===== src/rtl/rst_seq_ctrl.sv =====
// -----------------------------------------------------------------------------
// rst_seq_ctrl
//
// Purpose:
//   Reset release sequencer placed directly after a per-domain reset
//   synchronizer. While dft_rstn is low every stage reset is held. After
//   dft_rstn releases, all stages stay held for HOLD_CYC cycles. The stages
//   are then released one at a time in order 0..NUM_STG-1. Each release is
//   preceded by a DLY_CYC-cycle gap and followed by a wait for that stage's
//   ready acknowledge. The wait is bounded by TO_CYC cycles, and an expired
//   wait raises a sticky per-stage timeout flag.
//
//   A single-cycle software request re-runs the whole sequence from the hold
//   phase. Scan mode bypasses the registered stage resets so that they follow
//   dft_rstn directly.
//
// Ports:
//   i_clk         sequencer clock
//   dft_rstn      asynchronous active-low reset for all state
//   i_scan_mode   1: o_stg_rstn = {NUM_STG{dft_rstn}} (the FSM keeps running)
//   i_sw_rst_req  single-cycle request to restart the full sequence
//   i_stg_ack     per-stage ready acknowledge (level, sampled for the
//                 current stage only)
//   o_stg_rstn    per-stage active-low resets
//   o_seq_busy    high until every stage has been released
//   o_seq_done    high once every stage has been released
//   o_stg_idx     index of the stage currently being processed
//   o_to_err      sticky per-stage acknowledge-timeout flags
// -----------------------------------------------------------------------------
module rst_seq_ctrl #(
  parameter int NUM_STG  = 4,
  parameter int HOLD_CYC = 16,
  parameter int DLY_CYC  = 8,
  parameter int TO_CYC   = 256,
  parameter int IDX_W    = $clog2(NUM_STG)
) (
  input  logic               i_clk,
  input  logic               dft_rstn,
  input  logic               i_scan_mode,
  input  logic               i_sw_rst_req,
  input  logic [NUM_STG-1:0] i_stg_ack,
  output logic [NUM_STG-1:0] o_stg_rstn,
  output logic               o_seq_busy,
  output logic               o_seq_done,
  output logic [IDX_W-1:0]   o_stg_idx,
  output logic [NUM_STG-1:0] o_to_err
);

  // The counter only has to reach the largest terminal value, which is
  // MAX_CYC-1. The counter never counts past its terminal value, so it
  // cannot wrap.
  localparam int MAX_HD  = (HOLD_CYC > DLY_CYC) ? HOLD_CYC : DLY_CYC;
  localparam int MAX_CYC = (MAX_HD > TO_CYC) ? MAX_HD : TO_CYC;
  localparam int CNT_W   = (MAX_CYC > 1) ? $clog2(MAX_CYC) : 1;

  localparam logic [CNT_W-1:0] HOLD_LAST = CNT_W'(HOLD_CYC - 1);
  localparam logic [CNT_W-1:0] DLY_LAST  = CNT_W'(DLY_CYC - 1);
  localparam logic [CNT_W-1:0] TO_LAST   = CNT_W'(TO_CYC - 1);
  localparam logic [IDX_W-1:0] IDX_LAST  = IDX_W'(NUM_STG - 1);

  typedef enum logic [1:0] {
    S_HOLD = 2'd0,
    S_DLY  = 2'd1,
    S_ACK  = 2'd2,
    S_DONE = 2'd3
  } state_t;

  state_t             r_state;
  state_t             w_state;
  logic [CNT_W-1:0]   r_cnt;
  logic [CNT_W-1:0]   w_cnt;
  logic [NUM_STG-1:0] r_stg_rstn;
  logic [NUM_STG-1:0] w_stg_rstn;
  logic [IDX_W-1:0]   r_idx;
  logic [IDX_W-1:0]   w_idx;
  logic [NUM_STG-1:0] r_to_err;
  logic [NUM_STG-1:0] w_to_err;
  logic               r_busy;
  logic               w_busy;
  logic               r_done;
  logic               w_done;
  logic               w_ack_cur;

  // Only the acknowledge of the stage being processed matters.
  assign w_ack_cur = i_stg_ack[r_idx];

  // ---------------------------------------------------------------------------
  // State register
  // ---------------------------------------------------------------------------
  always_ff @(posedge i_clk or negedge dft_rstn) begin
    if (!dft_rstn) begin
      r_state    <= S_HOLD;
      r_cnt      <= '0;
      r_stg_rstn <= '0;
      r_idx      <= '0;
      r_to_err   <= '0;
      r_busy     <= 1'b1;
      r_done     <= 1'b0;
    end else begin
      r_state    <= w_state;
      r_cnt      <= w_cnt;
      r_stg_rstn <= w_stg_rstn;
      r_idx      <= w_idx;
      r_to_err   <= w_to_err;
      r_busy     <= w_busy;
      r_done     <= w_done;
    end
  end

  // ---------------------------------------------------------------------------
  // Next-state logic
  // ---------------------------------------------------------------------------
  always_comb begin
    w_state    = r_state;
    w_cnt      = r_cnt;
    w_stg_rstn = r_stg_rstn;
    w_idx      = r_idx;
    w_to_err   = r_to_err;
    w_busy     = r_busy;
    w_done     = r_done;

    if (i_sw_rst_req) begin
      // A software request overrides every other condition in this cycle.
      // The timeout history is kept because it is a diagnostic record.
      w_state    = S_HOLD;
      w_cnt      = '0;
      w_stg_rstn = '0;
      w_idx      = '0;
      w_busy     = 1'b1;
      w_done     = 1'b0;
    end else begin
      case (r_state)
        S_HOLD: begin
          if (r_cnt == HOLD_LAST) begin
            w_cnt   = '0;
            w_state = S_DLY;
          end else begin
            w_cnt = r_cnt + 1'b1;
          end
        end

        S_DLY: begin
          if (r_cnt == DLY_LAST) begin
            w_stg_rstn[r_idx] = 1'b1;
            w_cnt             = '0;
            w_state           = S_ACK;
          end else begin
            w_cnt = r_cnt + 1'b1;
          end
        end

        S_ACK: begin
          if (w_ack_cur || (r_cnt == TO_LAST)) begin
            // An ack on the terminal cycle counts as an ack, not a timeout.
            if (!w_ack_cur) begin
              w_to_err[r_idx] = 1'b1;
            end
            w_cnt = '0;
            if (r_idx == IDX_LAST) begin
              w_state = S_DONE;
              w_busy  = 1'b0;
              w_done  = 1'b1;
            end else begin
              w_idx   = r_idx + 1'b1;
              w_state = S_DLY;
            end
          end else begin
            w_cnt = r_cnt + 1'b1;
          end
        end

        S_DONE: begin
          w_state = S_DONE;
        end

        default: begin
          w_state = S_HOLD;
        end
      endcase
    end
  end

  // ---------------------------------------------------------------------------
  // Outputs. In scan mode each stage reset follows dft_rstn through logic
  // only, so that the scan controller has direct control of the downstream
  // resets.
  // ---------------------------------------------------------------------------
  genvar gi;
  generate
    for (gi = 0; gi < NUM_STG; gi++) begin : g_stg_out
      assign o_stg_rstn[gi] = i_scan_mode ? dft_rstn : r_stg_rstn[gi];
    end
  endgenerate

  assign o_seq_busy = r_busy;
  assign o_seq_done = r_done;
  assign o_stg_idx  = r_idx;
  assign o_to_err   = r_to_err;

endmodule


===== config.mk =====
export PLATFORM = ihp-sg13g2
export DESIGN_NAME = rst_seq_ctrl
export DESIGN_NICKNAME = d
export VERILOG_FILES = /design/src/rtl/rst_seq_ctrl.sv
export SDC_FILE = /design/constraint.sdc
export NUM_CORES = 1
export LEC_CHECK = 0
export BUFFER_PORTS_ARGS = -buffer_cell sg13g2_buf_2
export CAP_MARGIN = 20
export CORE_MARGIN = 20
export CORE_UTILIZATION = 45
export DETAILED_ROUTE_END_ITERATION = 10
export GPL_TIMING_DRIVEN = 0
export PLACE_DENSITY_LB_ADDON = 0.1
export SYNTH_ARGS = -nofsm -noshare
export SYNTH_HDL_FRONTEND = slang
export SYNTH_SLANG_ARGS = --single-unit

===== constraint.sdc =====
create_clock -name i_clk -period 1.1 [get_ports i_clk]
set_clock_uncertainty 0.15 [all_clocks]
set_input_delay 0.11 -clock i_clk [delete_from_list [all_inputs] [get_ports i_clk]]
set_output_delay 0.11 -clock i_clk [all_outputs]
set_load 0.01 [all_outputs]

== After elaboration in Yosys (flattened, before gate mapping) ==
Index checks and enable logic that the tools add are counted.
Word-level totals
  logic and storage cells: 74
  flip-flop bits (word level): 22
  output and inout port bits: 12
  bits of input ports: 8
Cells by class
  reductions and logical operators: 14
  bitwise operators: 4
  equal/unequal tests: 11
  $lt $le $gt $ge: 2
  $add $sub $neg: 2
  muxes and demuxes: 34
Operators with widths (number)
  $mux 8: 4
  $pmux 8 s3: 1
  $mux 2: 9
  $mux 1: 14
  $mux 4: 3
  $reduce_bool 2->1: 5
  $ne 3x3->1 const B: 3
  $reduce_and 3->1: 3
  $add 8x1->8 const B: 1
  $eq 8x3->1 const B: 1
  $eq 8x4->1 const B: 1
  $eq 8x8->1 const B: 1
  $or 4x4->4: 2
  $pmux 2 s4: 1
  $eq 2x2->1 const B: 3
  $reduce_and 4->1: 1
  $reduce_bool 4->1: 1
  $lt 2x3->1 const B: 1
  $add 2x1->2 const B: 1
  $bmux 1 s2: 1
  $demux 1 s2: 1
  $eq 2x1->1 const B: 1
  $ge 2x1->1 const B: 1
  $logic_not 2->1: 1
  5 further kinds: 6

== Logic depth before layout (Yosys ltp) ==
  word-level depth: 8
  gate-level depth with buffers: 7
  mapped depth without buffers: 5

== Least setup slack after synthesis ==
No wires, ideal clock.
  path type: flip-flop to flip-flop
  start: register r_idx[1] (netlist: o_stg_idx[1])
  end: register r_cnt[4]
  setup slack: -0.081 ns
  arrival: 0.913 ns
  cell stages (with the launch flop): 8
  clock period less this slack: 1.181 ns
  path buffers: 2
  required time: 0.833 ns
  setup time: 0.117 ns
  path through: dfrbpq_1 -> buf_8 -> mux2_1 -> nand3_1 -> nand3b_1 -> buf_4 -> nor2_1 -> a21o_1
Between the ends
  cells in the longest elaborated chain, start to end: 6
RTL lines
  from (decl): line 74  | logic [IDX_W-1:0] r_idx;
  from (signal assigned): line 103  | r_idx <= w_idx;
  $bmux 1 s2: line 85  | assign w_ack_cur = i_stg_ack[r_idx];
  $mux 1 (implied by the code): line 85
  $logic_or 1x1->1: line 153  | if (w_ack_cur || (r_cnt == TO_LAST)) begin
  $mux 8: line 153
  $pmux 8 s3: line 132  | case (r_state)
  $mux 8: line 122  | if (i_sw_rst_req) begin
  to (signal assigned): line 101  | r_cnt <= w_cnt;
  to (decl): line 70  | logic [CNT_W-1:0] r_cnt;
Every way passes these cells. The select of a mux whose other input is x is not followed.
A chain may end at the register's enable or synchronous reset.

== Final worst setup path ==
  start: register r_cnt[0]
  end: register r_idx[0] (netlist: o_stg_idx[0])
Between the ends
  cells in the longest elaborated chain, start to end: 4
RTL lines (line)
  $eq 8x8->1: 153
  $logic_or 1x1->1: 153
  $reduce_bool 2->1 (no source line)
  $reduce_and 3->1 (no source line)
Every way passes these cells.

==> results.md <==
| Stage | Result | Value |
|---|---|---|
| place | Post-place instance area | 0.002324 mm2 |
| drt | DR vias/cell | 5.716 |
| cts | Clk Tree Root Cell | sg13g2_buf_2 |
| sta | Slew Limit Fails | 0 |
| cts | Clock tree from TritonCTS | done |
| synthesis | Register bit total from synthesis | 22 |
| synthesis | Number of distinct library cells after synthesis | 26 |
| final layout | Core utilization of the finished layout | 61.95% |
| sta | Highest achievable clock rate | 829.2 MHz |
| power | Power density relative to cell area | 537.2 mW/mm2 |
| critical path | Classification of the worst setup path | reg2reg |
| critical path | Slowest stage cell, crit path | sg13g2_dfrbpq_2 |
| synthesis | Dominant cell type by area after synthesis | sg13g2_dfrbpq_1 |
| cts | Number of buffers inserted during clock tree synthesis | 5 |
| final layout | Post-route cell area | 0.002694 mm2 |
| run status | Result of the run | finished with violations |
| drt | Antenna violation net count after detailed routing | 0 |
| power | Static Leakage | 116.3 nW |
| critical path | Crit-path max FO | 7 |
| synthesis | Post-synth top area share | 51.65% |
| drt | Number of DRC markers after the initial detailed-route iteration | 79 |
| floorplanning | Area enclosed by the die boundary | 0.01168 mm2 |
| floorplanning | Die X | 108.1 um |
| global route | Via count of the first global-routing pass | 1,073 |
| cts | Clock latency reported for the late side of the worst-skew pair | 210 ps |
| synthesis | Seq/Total Area, Yosys | 51.65% |
| final layout | Final #Nets | 190 |
| sta | Slack of the critical path | -106.0 ps |
| run status | Failing checks | negative setup slack |
| hold path | Worst Min Path Start | i_sw_rst_req |
| global route | Number of antenna violations at the first check in global routing | 0 |
| critical path | Biggest cell delay along the critical path | 230 ps |
| global route | Grt ovf | 0 |
| critical path | Arrival time of the worst setup path | 1150 ps |
| sta | Final worst path period share | 109.6% |
| sta | Max-fanout violation count | 0 |
| hold path | Worst hold path stage count | 4 |
| global route | GRT Resource Usage Total | 4.754% |
| cts | Hold-fix buffers at CTS | 0 |
| sta | RSZ-0062 raised after global routing | yes |
| sta | Worst Tran Pin Value | 226.0 ps |
| floorplanning | Placeable core region | 0.004349 mm2 |
| power | Highest ir drop seen on vdd | 4459 uV |
| critical path | Sort of element at the start of the critical path | flip-flop |
| critical path | Worst R2R Start | r_cnt[0]$_DFFE_PN0P_ |
| critical path | CP Capture Type | flip-flop |
| final layout | Fraction of final layout cells sized beyond drive strength 1 | 33.33% |
| floorplanning | Tap Count | 0 |
| cts | H-Tree Depth | 2 |
| floorplanning | Effective utilization at floorplan | 47.98% |
| synthesis | Largest cells by area after synthesis | sg13g2_dfrbpq_1, sg13g2_nor2_1, sg13g2_a21oi_1, sg13g2_nand2b_1, sg13g2_nor3_1 |
| synthesis | Cell area after synthesis | 0.002087 mm2 |
| synthesis | Synth top cells by count | sg13g2_dfrbpq_1, sg13g2_nor2_1, sg13g2_a21oi_1 |
| sta | Slew HR | 90.99% |
| place | Placer's final routability congestion estimate | 0.4932 |
| synthesis | Number of instances in the synthesized netlist | 127 |
| critical path | Worst endpoint required time | 1050 ps |
| critical path | FF-to-FF setup slack | -110 ps |
| cts | Clock slew at reported path FFs | 80 ps |
| synthesis | Top FF cell, synth | sg13g2_dfrbpq_1 |
| floorplanning | Vert. Die Dim | 108.1 um |
| sta | Number of setup violations in the final report | 22 |
| synthesis | Average size of a mapped cell | 16.43 um2 |
| sta | Final Hold Fails | 0 |
| floorplanning | IO Pins | 20 |
| global route | Wire length of the first global-routing pass | 6271 um |
| hold path | Type of the worst min-delay path | in2reg |
| synthesis | Most used standard cell by instance count after synthesis | sg13g2_dfrbpq_1 |
| critical path | RR Endpoint | o_stg_idx[0]$_DFFE_PN0P_ |
| floorplanning | # rows | 17 |
| critical path | Cell chain of the critical path | nand4_1 -> nor3_1 -> nand3b_1 -> buf_8 -> mux2_1 -> nor2_1 |
| drt | Vias post-DR | 1,046 |
| synthesis | Total of warnings raised by yosys | 1 |
| drt | DRC errors left | 0 |
| place | Number of buffers inserted by port buffering | 19 |
| global route | Largest net degree at the start of global routing | 9 |
| drt | Final wirelength | 4085 um |
| critical path | Worst reg2reg path depth | 6 |
| sta | Min Tclk post-route | 1206 ps |
| sta | Worst-case hold slack | 38.51 ps |
| drt | WL per Instance | 22.32 um |
| hold path | Hold path endpoint | r_state[1]$_DFFE_PN0P_ |
| synthesis | Mapped Nets | 135 |
| drt | TritonRoute pass-1 iters | 4 |
| place | HPWL reported at the end of detailed placement | 2886 um |
| cts | Clock Sink Count | 22 |
| final layout | Syn-to-layout area delta | 29.13% |
| final layout | Number of diodes added for antenna fixing | 0 |
| cts | Clock Tree Buf Depth | 2 |
| job | Reported max-cap violation count | 0 |
[worst max-delay path by stage]
stage / from / end / slack [ps] / depth (start not counted)
4_1_cts: o_stg_idx[1]$_DFFE_PN0P_ / r_cnt[3]$_DFFE_PN0P_ / -100 / 7
5_1_grt: r_cnt[2]$_DFFE_PN0P_ / o_stg_idx[0]$_DFFE_PN0P_ / -170 / 6
6_report: r_cnt[0]$_DFFE_PN0P_ / o_stg_idx[0]$_DFFE_PN0P_ / -110 / 6
2_1_floorplan: o_stg_idx[1]$_DFFE_PN0P_ / r_cnt[0]$_DFFE_PN0P_ / -50 / 7
3_5_place_dp: r_cnt[0]$_DFFE_PN0P_ / o_stg_idx[0]$_DFFE_PN0P_ / -180 / 6
3_3_place_gp: r_cnt[0]$_DFFE_PN0P_ / o_stg_idx[0]$_DFFE_PN0P_ / -190 / 6
[layout make-up]
| class | instances | area (um2) |
|---|---|---|
| fillers | 237 | 1655 |
| plain buffers | 3 | 38.10 |
| clock inverters | 2 | 10.89 |
| clock buffers | 6 | 52.62 |
| inverters | 10 | 56.25 |
| flip-flops and latches | 22 | 1098 |
| repair buffers | 49 | 428.2 |
| multi-input cells | 91 | 1011 |
[cells in the final DEF, fill, tap and decap left out, drive strengths merged]
cell / instances
buf: 58
dfrbpq: 22
nor2: 14
inv: 12
a21oi: 11
o21ai: 8
nand2b: 8
nor3: 8
nand3: 7
nor4: 6
nand2: 5
nor2b: 4
mux2: 3
xnor2: 3
nand4: 2
nand3b: 2
xor2: 2
a21o: 2
and2: 2
or2: 1
or4: 1
and4: 1
and3: 1
[kinds of logic after synthesis]
kind of cell / count (synthesis) / share of synthesized area, %
AO/OA/AOI/OAI: 21 / 9.478
multiplexers: 3 / 2.609
flip-flops: 22 / 51.65
XOR/XNOR: 5 / 3.478
AND/OR/NAND/NOR: 62 / 27.65
buffers and inverters: 14 / 5.130
[worst max-delay path, delay by kind of cell (launching register included)]
| kind | cells | cell delay [ps] |
|---|---|---|
| DFF | 1 | 230 |
| and+or+nand+nor | 4 | 440 |
| buffers and inverters | 1 | 100 |
| muxes | 1 | 160 |
[power by group]
group           total, W  internal (W)  switching [W]
sequential       0.00109       0.00108     0.00000720
combinational  0.0000755     0.0000341      0.0000413
clock           0.000285      0.000107       0.000178
total            0.00145       0.00122       0.000227
[routing by layer]
layer / vias to the layer above / wire length (um) / GRT usage [%]
Metal5: - / 0 / 0
Metal4: 0 / 59 / 0
Metal2: 468 / 2323 / 12.21
Metal1: 562 / - / -
Metal3: 16 / 1702 / 7.439
[sequential cells by signal (all words and copies together), names as in the netlist]
signal,cells
r_cnt,8
o_to_err,4
o_stg_idx,2
o_seq_done,1
r_state,2
r_stg_rstn,4
o_seq_busy,1
[stage by stage]
stage	TNS [ps]	worst slack, ps	power, W	instances
2_1_floorplan	-188.2	-52.12	0.001132	127
3_3_place_gp	-2172	-187.0	0.001162	146
3_5_place_dp	-2792	-181.0	0.001168	153
4_1_cts	-1487	-96.31	0.001445	177
5_1_grt	-2628	-173.4	0.001490	183
6_report	-1270	-106.0	0.001447	183
[what timing repair did]
action                     4_1_cts  5_1_grt
setup buffers                   16        8
setup endpoints to repair       26       26
pin swaps                       12       13
resized for setup               16       14
No activity file was read; power rests on OpenSTA's default activity.
